<file path="config.mk">
export PLATFORM = asap7
export DESIGN_NAME = instr_encoder
export DESIGN_NICKNAME = d
export VERILOG_FILES = /design/src/rtl/instr_encoder.sv
export SDC_FILE = /design/constraint.sdc
export NUM_CORES = 1
export LEC_CHECK = 0
export BUFFER_PORTS_ARGS = -buffer_cell BUFx2_ASAP7_75t_R
export CAP_MARGIN = 20
export CORE_MARGIN = 1
export CORE_UTILIZATION = 49
export CORNER = TC
export CTS_BUF_LIST = BUFx4_ASAP7_75t_R BUFx8_ASAP7_75t_R
export CTS_CLUSTER_DIAMETER = 15
export DETAILED_ROUTE_END_ITERATION = 10
export GPL_ROUTABILITY_DRIVEN = 0
export HOLD_SLACK_MARGIN = 5.0
export PLACE_DENSITY_LB_ADDON = 0.1
export SYNTH_ARGS = -nofsm -noshare
export SYNTH_HDL_FRONTEND = slang
export SYNTH_SLANG_ARGS = --single-unit
</file>
<file path="constraint.sdc">
# times in ps, capacitances in fF
create_clock -name clk -period 294 [get_ports clk]
set_input_delay 29.4 -clock clk [delete_from_list [all_inputs] [get_ports clk]]
set_output_delay 29.4 -clock clk [all_outputs]
set_load 2 [all_outputs]
</file>
<file path="src/rtl/instr_encoder.sv">
// Instruction encoder/loader: validates opcode and immediate range, packs fields into a
// 19-bit word, and streams accepted words into instruction memory at increasing addresses.
module instr_encoder #(
    parameter int ADDR_W = 8
) (
    input  logic              clk,
    input  logic              reset,
    input  logic              clr,
    input  logic              in_valid,
    output logic              in_ready,
    input  logic [4:0]        op,
    input  logic [3:0]        rd,
    input  logic [3:0]        rs1,
    input  logic [3:0]        rs2,
    input  logic [1:0]        funct,
    input  logic [9:0]        imm,
    output logic              imem_we,
    output logic [ADDR_W-1:0] imem_addr,
    output logic [18:0]       imem_wdata,
    output logic              err,
    output logic              err_pulse,
    output logic              full,
    output logic [ADDR_W:0]   count
);

    localparam logic [0:0] FILLING = 1'b0;
    localparam logic [0:0] FULL    = 1'b1;

    logic [0:0]    state;
    logic          legal_op;
    logic          imm_ok;
    logic [18:0]   word;
    logic          accept;
    logic [ADDR_W:0] count_inc;

    assign full      = (state == FULL);
    assign in_ready  = !full && !clr;
    assign accept    = in_valid && in_ready;
    assign count_inc = count + (ADDR_W+1)'(1);

    // Format selection by opcode; only JAL carries the full 10-bit immediate,
    // every other format needs imm to sign-extend from its low 6 bits.
    always_comb begin
        legal_op = 1'b1;
        imm_ok   = (imm[9:5] == 5'b00000) || (imm[9:5] == 5'b11111);
        word     = '0;
        case (op)
            5'b00001: word = {op, rd, rs1, rs2, funct};
            5'b00010, 5'b00011, 5'b00101, 5'b00110,
            5'b00111, 5'b01001, 5'b01010, 5'b01011:
                word = {op, rd, rs1, imm[5:0]};
            5'b00100: word = {op, rs2, rs1, imm[5:0]};
            5'b01000, 5'b01110:
                word = {op, rs1, rs2, imm[5:0]};
            5'b10000: begin
                word   = {op, rd, imm};
                imm_ok = 1'b1;
            end
            default: legal_op = 1'b0;
        endcase
    end

    always_ff @(posedge clk or posedge reset) begin
        if (reset) begin
            state      <= FILLING;
            count      <= '0;
            imem_we    <= 1'b0;
            imem_addr  <= '0;
            imem_wdata <= '0;
            err        <= 1'b0;
            err_pulse  <= 1'b0;
        end else begin
            imem_we   <= 1'b0;
            err_pulse <= 1'b0;
            if (clr) begin
                state <= FILLING;
                count <= '0;
                err   <= 1'b0;
            end else if (accept) begin
                if (legal_op && imm_ok) begin
                    imem_we    <= 1'b1;
                    imem_addr  <= count[ADDR_W-1:0];
                    imem_wdata <= word;
                    count      <= count_inc;
                    // The carry into the top count bit means every address has been used.
                    if (count_inc[ADDR_W])
                        state <= FULL;
                end else begin
                    err_pulse <= 1'b1;
                    err       <= 1'b1;
                end
            end
        end
    end

endmodule
</file>
==> metrics.md, run 1 <==
| Metric | Value |
|---|---|
| PortBufs | 73 |
| Starting Density | 51.2% |
| Core area | 63.0 sq um |
| Lkg Pwr | 0.0323 uW |
| Period utilization | 95.7% |
| Fin. max-slew vios | 0 |
| Worst-Margin Slew | 124 ps |
| Layout area overhead | 31.5% |
| Clock latency on the worst-skew pair | 56 ps |
| Crit Reg-Reg Endpoint | count[8] |
| Crit path max fanout | 4 |
| Largest net degree at the start of global routing | 41 |
| Peak Freq | 3560 MHz |
| Number of global-route vias before repair | 2379 |
| Worst Path Arrival | 322 ps |
| Die Y | 10.1 um |
| Sequential fraction of the synthesis area | 47.0% |
| Root Driver | BUFx4 |
| Post-Route WL | 660 um |
| Share of cells above drive strength 1 | 45.5% |
| DRT iter0 DRCs | 43 |
| Cell variety after synth | 31 |
| Gr ovfl total | 0 |
| Die W | 10.1 um |
| Average cell area after synthesis | 0.142 sq um |
| Critical Path End Type | flip-flop |
| Antenna Nets Post-Route | 0 |
| Worst Hold Class | in2async |
| Cell Area, Synth | 32.3 sq um |
| Hold Slack | 7.28 ps |
| TritonCTS clock tree | built |
| Min cycle time layout | 281 ps |
| Final #Nets | 388 |
| Startpoint types | flip-flop |
| Vias per Instance | 6.25 |
| Total track usage | 8.06% |
| Vias | 2587 |
| # IOs | 74 |
| Synthesized instance count | 228 |
| Yosys warnings | 1 |
| WL/cell | 1.59 um |
| H-tree levels | 2 |
| Cts bufs inserted | 5 |
| RSZ-0062 raised after global routing | no |
| Clock skew | 4.02 ps |
| Setup TNS | 0 ps |
| Dpl cell area | 41.3 sq um |
| Post CTS Setup Buffer Count | 0 |
| Worst EP required | 335 ps |
| # DRC | 0 |
| First-pass GRT wire length | 1.04 mm |
| Worst rel slew slack | 61.2% |
| Max Cap Viol | 0 |
| Clk buf depth | 2 |
| CP Launch Point | count[4] |
| Cell Pwr Density | 9410 mW/mm^2 |
| Design area | 42.5 sq um |
| Detailed Place HPWL | 508 um |
| Crit path to | count[8] |
| Ys flop type | DFFASRHQNx1 |
| DR pass1 iterations | 2 |
| Clock slew at reported path FFs | 24 ps |
| Ys async rst share | 100% |
| Die area | 102 sq um |
| VDD IR max | 2.59 mV |
| Yosys reg bits | 40 |
| Outcome | finished, final reports clean |
| Setup Crit Path Kind | reg2reg |
| N_diodes | 0 |
| FP Rows | 29 |
| R2R depth | 6 |
| R2R Setup Slk | 13 ps |
| Final number of setup-violating endpoints | 0 |
| Final hold violations | 0 |
| Critical R2R Launch | count[4] |
| Clock Sink Count | 40 |
-- placed cells by master, fill, tap and decap left out, drive strengths merged --
cell type / netlist / layout
NAND2: 13 / 13
OR5: 1 / 1
AOI21: 2 / 2
OR4: 3 / 3
XNOR2: 2 / 2
BUF: 11 / 99
OR2: 12 / 12
DFFASRHQN: 40 / 40
AND2: 4 / 4
AO221: 6 / 6
OA21: 26 / 26
AO22: 1 / 1
TIEHI: 1 / 40
OR3: 8 / 8
AO211: 1 / 1
OA211: 2 / 2
AO21: 13 / 13
OAI21: 6 / 6
NOR2: 4 / 4
AND4: 7 / 7
AND3: 7 / 7
AOI211: 3 / 3
INV: 47 / 48
AO222: 8 / 8
-- layout make-up --
type	instances	area [sq um]
timing repair buffer	92	7.04
multi-input combinational	129	13.9
fill	386	20.5
tie	40	1.75
tap	58	1.69
sequential	40	15.2
clock buffer	7	0.787
inverter	47	2.08
clock inverter	1	0.0875
-- timing repair --
item	CTS	global route
endpoints found under the hold margin	3	1
gates resized for setup	0	0
hold buffers	3	1
-- power by group --
part           total, uW  switching, uW  internal, uW  leakage (uW)
clock network        104           53.9          49.8       0.00106
registers            162           7.63           154       0.00624
logic                134           67.2          66.6        0.0250
total                399            129           271        0.0323
-- critical path, stage by stage, from the launching register on --
cell	delay [ps]
DFFASRHQNx1	66
OR5x1	58
OR3x1	43
OR2x2	29
XNOR2x2	28
AND2x2	21
OA21x2	22
-- per-layer routing --
metal  routed length, um  track usage, %  vias to the layer above  share of wire [%]
M5                    52            4.23                        0                7.9
M7                     0               0                        -                  0
M4                    74            3.73                       49                 11
M3                   293            14.3                      166                 44
M2                   239            17.7                     1385                 36
M1                     -               -                      987                  -
M6                     0               0                        0                  0
-- sequential cells by signal, summed over array words and instances (netlist names) --
register and cells:
count 9, err 1, err_pulse 1, full 1, imem_addr 8, imem_wdata 19
imem_we 1
-- worst min path at each step --
stage,slack [ps],cells after the start,startpoint,endpoint
after floorplan,24,1,clr,count[0]
after global placement,46,2,clr,count[7]
after detailed placement,46,2,clr,count[0]
after CTS,6,3,in_valid,err_pulse
after global routing,8,3,funct[0],imem_wdata[0]
final,7,3,reset,imem_addr[4]
-- synthesized netlist by cell type (3+ instances only) --
cell type | count | area, sq um
AOI211x1 | 3 | 0.525
OR4x1 | 3 | 0.306
AO221x1 | 6 | 0.875
OA21x2 | 26 | 2.65
AND4x1 | 6 | 0.612
OR3x1 | 8 | 0.700
OR2x2 | 12 | 1.05
AND2x2 | 4 | 0.350
DFFASRHQNx1 | 40 | 15.2
INVx1 | 45 | 1.97
OAI21x1 | 6 | 0.700
NOR2x1 | 4 | 0.350
BUFx6f | 3 | 0.437
AO21x1 | 11 | 0.962
AND3x1 | 5 | 0.437
BUFx3 | 5 | 0.437
AO222x2 | 8 | 1.40
NAND2x1 | 13 | 1.14
-- through the flow --
stage / total power (uW) / setup WS [ps] / util (%) / instances
after floorplan: 251 / 6.92 / - / 267
after global placement: 299 / 12.4 / 65.5 / 402
after detailed placement: 300 / 9.52 / 65.5 / 402
after CTS: 401 / 12.7 / 67.3 / 413
after global routing: 413 / 5.44 / 67.4 / 414
final: 399 / 12.7 / 67.4 / 414
-- cells by family after synthesis --
group | after synthesis | share of synthesized area [%]
AOI/OAI and AO/OA | 68 | 25.2
and+or+nand+nor | 59 | 16.7
buffers and inverters | 58 | 9.98
DFF | 40 | 47.0
xor gates and xnor gates | 2 | 0.994
other | 1 | 0.136
Power figures use the tool's default switching activity.
==> inputs of run 2 (changes only) <==
--- a/config.mk
+++ b/config.mk
@@ -15,6 +15,7 @@
 export DETAILED_ROUTE_END_ITERATION = 10
 export GPL_ROUTABILITY_DRIVEN = 0
 export HOLD_SLACK_MARGIN = 5.0
+export MAX_ROUTING_LAYER = M5
 export PLACE_DENSITY_LB_ADDON = 0.1
 export SYNTH_ARGS = -nofsm -noshare
 export SYNTH_HDL_FRONTEND = slang
==> metrics.md, run 2 (synthesis gave the netlist of run 1 again) <==
| Metric | Value |
|---|---|
| Detailed Place HPWL | 511 um (+0.45%) |
| Fin. max-slew vios | 0 (unchanged) |
| Die W | 10.1 um (unchanged) |
| Worst-Margin Slew | 130 ps (+6.12 ps) |
| Number of global-route vias before repair | 2378 (-0.042%) |
| Dpl cell area | 41.3 sq um (unchanged) |
| PortBufs | 73 (unchanged) |
| Peak Freq | 3530 MHz (-0.69%) |
| Gr ovfl total | 0 (unchanged) |
| Setup TNS | 0 ps (unchanged) |
| N_diodes | 0 (unchanged) |
| Core area | 63.0 sq um (unchanged) |
| Largest regs | imem_wdata (19), count (9), imem_addr (8) |
| DR pass1 iterations | 2 (unchanged) |
| Cell Pwr Density | 9490 mW/mm^2 (+0.89%) |
| TritonCTS clock tree | built |
| Hold Buf Count CTS | 3 (unchanged) |
| Final Util | 67.4% (about the same) |
| R2R depth | 6 (unchanged) |
| Vias per Instance | 6.21 (-0.65%) |
| RSZ-0062 raised after global routing | no |
| Clock skew | 3.28 ps (-0.741 ps) |
| R2R Setup Slk | 11 ps (-2 ps) |
| Final hold violations | 0 (unchanged) |
| Share of cells above drive strength 1 | 45.4% (-0.15 points) |
| Max reg flops | 19 (unchanged) |
| Clock Sink Count | 40 (unchanged) |
| Die area | 102 sq um (unchanged) |
| Total track usage | 10.7% (+2.6 points) |
| DRT iter0 DRCs | 54 (+26%) |
| Slowest stage cell, crit path | DFFASRHQNx1 |
| Largest net degree at the start of global routing | 41 (unchanged) |
| WL M2 | 260 um (+8.8%) |
| VDD IR max | 2.53 mV (-2.4%) |
| Critical R2R Launch | count[4] |
| # IOs | 74 (unchanged) |
| First-pass GRT wire length | 1.07 mm (+2.6%) |
| Crit path max fanout | 4 (unchanged) |
| Worst rel slew slack | 59.3% (-1.9 points) |
| WL/cell | 1.62 um (+1.3%) |
| Max Cap Viol | 0 (unchanged) |
| Die Y | 10.1 um (unchanged) |
| Starting Density | 51.2% (unchanged) |
| Clock slew at reported path FFs | 24 ps (about the same) |
| Startpoint types | flip-flop |
| Worst Hold Class | in2async |
| Critical Path End Type | flip-flop |
| Setup Crit Path Kind | reg2reg |
| Final number of setup-violating endpoints | 0 (unchanged) |
| Post CTS Setup Buffer Count | 0 (unchanged) |
| Clock latency on the worst-skew pair | 55 ps (about the same) |
| FP Rows | 29 (unchanged) |
| Worst path max stage delay | 66 ps (about the same) |
| Min cycle time layout | 283 ps (+1.97 ps) |
| Hold Slack | 6.59 ps (-0.695 ps) |
| Clk buf depth | 2 (unchanged) |
| # DRC | 0 (unchanged) |
| Period utilization | 96.3% (+0.67 points) |
| Cts bufs inserted | 5 (unchanged) |
| H-tree levels | 2 (unchanged) |
| Most frequent cells in the layout | 76 x BUFx2, 45 x INVx1, 40 x DFFASRHQNx1, 40 x TIEHIx1, 26 x OA21x2 |
| Most common cell after layout, fill and taps aside | BUFx2 |
| Post-Route WL | 667 um (+1.1%) |
| Vias | 2564 (-0.89%) |
| Worst EP required | 334 ps (about the same) |
| Final #Nets | 387 (-0.26%) |
| Cts repair resizes | 0 (unchanged) |
| M4 routed WL | 65 um (-12%) |
| Lkg Pwr | 0.0323 uW (about the same) |
| Worst Path Arrival | 323 ps (about the same) |
| Layout area overhead | 31.5% (about the same) |
| Root Driver | BUFx4 |
| Design area | 42.4 sq um (about the same) |
| Crit Reg-Reg Endpoint | count[8] |
| Outcome | finished, final reports clean |
| Routed M3 length | 294 um (+0.34%) |
| Worst path cell trace | OR5x1, OR3x1, OR2x2, XNOR2x2, AND2x2, OA21x2 |
| Biggest register | imem_wdata |
| Antenna Nets Post-Route | 0 (unchanged) |
-- run 2: changes by cell type in the layout (fill, tap and decap cells not counted) --
cell,delta
BUFx4,-1
BUFx2,-1
INVx3,+1
INVx4,-1
BUFx8,+1
-- run 2: per-stage QoR --
step                std cells  power (uW)  setup slack (ps)
floorplan                 267         251              6.92
finish                    413         403              10.8
global placement          402         299              12.9
CTS                       413         406              11.6
global route              413         419              6.81
detailed placement        402         300              11.7
-- run 2: layout make-up --
cell class              count  area [sq um]
clock inverters             1        0.0729
inverters                  47          2.08
tie cells                  40          1.75
multi-input cells         129          13.9
repair buffers             91          6.97
well taps                  58          1.69
clock buffers               7         0.860
fillers                   393          20.6
flip-flops and latches     40          15.2
-- run 2: critical path: cells and delay by family (launching register included) --
family | cells | cell delay, ps
XOR/XNOR | 1 | 28
flip-flops | 1 | 66
AO/OA/AOI/OAI | 1 | 21
AND/OR/NAND/NOR | 4 | 152
-- run 2: worst max-delay path by stage --
stage	startpoint	slack (ps)	endpoint	cells past startpoint
2_1_floorplan	count[3]	7	count[8]	6
3_3_place_gp	op[1]	13	imem_addr[2]	8
3_5_place_dp	op[1]	12	imem_addr[4]	8
4_1_cts	count[4]	12	count[8]	6
5_1_grt	count[4]	7	count[8]	6
6_report	count[4]	11	count[8]	6
-- run 2: power by group --
part           leakage (uW)  switching (uW)  total (uW)  internal [uW]
combinational        0.0249            67.4         134           66.4
clock               0.00115            52.3         107           54.8
sequential          0.00624            7.58         162            154
total                0.0323             127         403            275
-- run 2: layer usage --
layer  global-route usage [%]  vias up  part of all wire [%]
M3                       14.7      175                    44
M1                          -      985                     -
M4                       2.68       48                   9.7
M5                       3.42        0                   6.9
M6                          -        0                     0
M7                          -        -                     0
M2                       19.6     1356                    39
==> inputs of run 3 (changes only) <==
--- a/config.mk
+++ b/config.mk
@@ -13,10 +13,10 @@
 export CTS_BUF_LIST = BUFx4_ASAP7_75t_R BUFx8_ASAP7_75t_R
 export CTS_CLUSTER_DIAMETER = 15
 export DETAILED_ROUTE_END_ITERATION = 10
-export GPL_ROUTABILITY_DRIVEN = 0
+export GPL_ROUTABILITY_DRIVEN = 1
 export HOLD_SLACK_MARGIN = 5.0
 export MAX_ROUTING_LAYER = M5
-export PLACE_DENSITY_LB_ADDON = 0.1
+export PLACE_DENSITY = 0.8
 export SYNTH_ARGS = -nofsm -noshare
 export SYNTH_HDL_FRONTEND = slang
 export SYNTH_SLANG_ARGS = --single-unit
==> constraint.sdc (replaced) <==
# times in ps, capacitances in fF
create_clock -name clk -period 240 [get_ports clk]
set_input_delay 24 -clock clk [delete_from_list [all_inputs] [get_ports clk]]
set_output_delay 24 -clock clk [all_outputs]
set_load 2 [all_outputs]
==> metrics.md, run 3 (synthesis gave the netlist of run 1 again) <==
| Metric | Value |
|---|---|
| Antenna Nets Post-Route | 0 (unchanged) |
| DRT iter0 DRCs | 55 (+1.9%) |
| Worst Setup Slack, final | -18.7 ps (-29.4 ps) |
| Die Y | 10.1 um (unchanged) |
| WL/cell | 1.67 um (+3.7%) |
| Final #Nets | 423 (+9.3%) |
| # DRC | 0 (unchanged) |
| Vias per Instance | 6.19 (-0.37%) |
| Number of global-route vias before repair | 2578 (+8.4%) |
| GP Congestion | 0.554 |
| Final hold violations | 0 (unchanged) |
| Routed M3 length | 365 um (+24%) |
| N_diodes | 0 (unchanged) |
| TritonCTS clock tree | built |
| Die W | 10.1 um (unchanged) |
| Setup Crit Path Kind | reg2reg |
| Worst Path Arrival | 301 ps (-22 ps) |
| # IOs | 74 (unchanged) |
| Final Util | 74.0% (+6.6 points) |
| Failing checks | setup timing |
| Clk buf depth | 2 (unchanged) |
| Fin cells | 448 (+8.5%) |
| Biggest register | imem_wdata |
| Outcome | complete, but fails checks |
| Core area | 63.0 sq um (unchanged) |
| Gr ovfl total | 0 (unchanged) |
| Worst EP required | 283 ps (-51 ps) |
| Critical Path End Type | flip-flop |
| WL M2 | 248 um (-4.6%) |
| Root Driver | BUFx4 |
| H-tree levels | 2 (unchanged) |
| Most common cell after layout, fill and taps aside | BUFx2 |
| FP Rows | 29 (unchanged) |
| Peak Freq | 3870 MHz (+9.5%) |
| Top Metal Used | M5 |
| RSZ-0062 raised after global routing | yes |
| Cts bufs inserted | 5 (unchanged) |
| Detailed Place HPWL | 565 um (+11%) |
| Starting Density | 51.2% (unchanged) |
| Share of cells above drive strength 1 | 52.1% (+6.7 points) |
| Largest regs | imem_wdata (19), count (9), imem_addr (8) |
| Layout area overhead | 44.4% |
| Cell count after placement | 421 (+4.7%) |
| Largest net degree at the start of global routing | 30 (-27%) |
| Max reg flops | 19 (unchanged) |
| Min cycle time layout | 259 ps (-24.6 ps) |
| Total track usage | 11.4% (+0.71 points) |
| Clock skew | 4.01 ps (+0.722 ps) |
| Die area | 102 sq um (unchanged) |
| Worst Hold Class | in2async |
| Max Cap Viol | 0 (unchanged) |
| Clock latency on the worst-skew pair | 56 ps (about the same) |
| Vias | 2771 (+8.1%) |
| M4 routed WL | 84 um (+29%) |
| DR pass1 iterations | 4 (+2) |
| PortBufs | 73 (unchanged) |
| Fin. max-slew vios | 0 (unchanged) |
| Cell Pwr Density | 10300 mW/mm^2 (+8.5%) |
| Clock Sink Count | 40 (unchanged) |
| Lkg Pwr | 0.0413 uW (+28%) |
| Final number of setup-violating endpoints | 28 (+28) |
| VDD IR max | 2.65 mV (+4.8%) |
| Crit path max fanout | 2 (-2) |
| First-pass GRT wire length | 1.14 mm (+6.6%) |
| Worst rel slew slack | 67.2% (+7.9 points) |
| Period utilization | 108% (+11 points) |
| Worst-Margin Slew | 105 ps (-25.3 ps) |
| Post-Route WL | 750 um (+12%) |
| Startpoint types | flip-flop |
| Clock slew at reported path FFs | 23 ps (about the same) |
| Most frequent cells in the layout | 81 x BUFx2, 44 x INVx1, 40 x DFFASRHQNx1, 40 x TIEHIx1, 32 x BUFx3 |
run 3: cell types whose count changed in the layout (fill, tap and decap cells not counted), moves of 2 or more:
cell,previous run,this run
BUFx12f,0,2
BUFx2,76,81
BUFx3,13,32
BUFx4f,0,2
BUFx6f,2,10
BUFx8,2,0
NAND2x1,13,8
NAND2x2,0,5
run 3: area by class of cell:
| type | instances | area [sq um] |
|---|---|---|
| Fill cell | 349 | 16.4 |
| Sequential cell | 40 | 15.2 |
| Multi-Input combinational cell | 129 | 14.3 |
| Timing Repair Buffer | 127 | 10.9 |
| Inverter | 47 | 2.14 |
| Tie cell | 40 | 1.75 |
| Tap cell | 58 | 1.69 |
| Clock buffer | 6 | 0.612 |
| Clock inverter | 1 | 0.0583 |
run 3: where the power goes:
| group | internal [uW] | leakage (uW) | total [uW] | switching [uW] |
|---|---|---|---|---|
| Sequential | 189 | 0.00624 | 199 | 9.54 |
| Clock | 46.2 | 0.000767 | 108 | 61.3 |
| Combinational | 87.6 | 0.0343 | 174 | 86.0 |
run 3: final timing paths:
path	end	slack (ps)	startpoint	cells past startpoint
setup / recovery	full	-19	count[0]	6
max in group asynchronous	imem_wdata[14]	156	reset	4
hold reg to reg	imem_wdata[17]	70	imem_wdata[17]	2
min in group clk	imem_wdata[4]	7	imm[4]	3
hold / removal	count[7]	5	reset	3
setup reg to reg	full	-19	count[0]	6
run 3: layer usage:
layer	vias to the layer above	global-route usage, %
M1	1056	-
M2	1457	18.3
M3	201	17.4
M4	57	3.08
M5	0	4.06
M6	0	-
M7	-	-
run 3: what timing repair did:
item,4_1_cts,5_1_grt
resized for setup,3,19
endpoints found under the hold margin,14,3
cloned,0,3
hold buffers,4,3
setup endpoints to repair,9,27
pin swaps,2,12
setup buffers,3,8
run 3: critical path: stages (launching register included):
cell and delay [ps]:
DFFASRHQNx1 63, OR5x1 53, OR3x1 34, OR2x2 26, XNOR2x2 29, AND2x4 19, OA21x2 20
run 3: per-stage QoR:
| stage | instance area (sq um) | power (uW) | hold WS, ps | setup WS [ps] | TNS [ps] |
|---|---|---|---|---|---|
| 2_1_floorplan | 34.4 | 309 | 18.6 | -44.3 | -436 |
| 3_3_place_gp | 43.2 | 372 | 47.6 | -21.1 | -564 |
| 3_5_place_dp | 43.2 | 374 | 49.4 | -26.6 | -693 |
| 4_1_cts | 44.5 | 479 | 5.10 | -23.6 | -47.2 |
| 5_1_grt | 46.6 | 497 | 5.28 | -23.9 | -350 |
| 6_report | 46.6 | 480 | 5.15 | -18.7 | -212 |
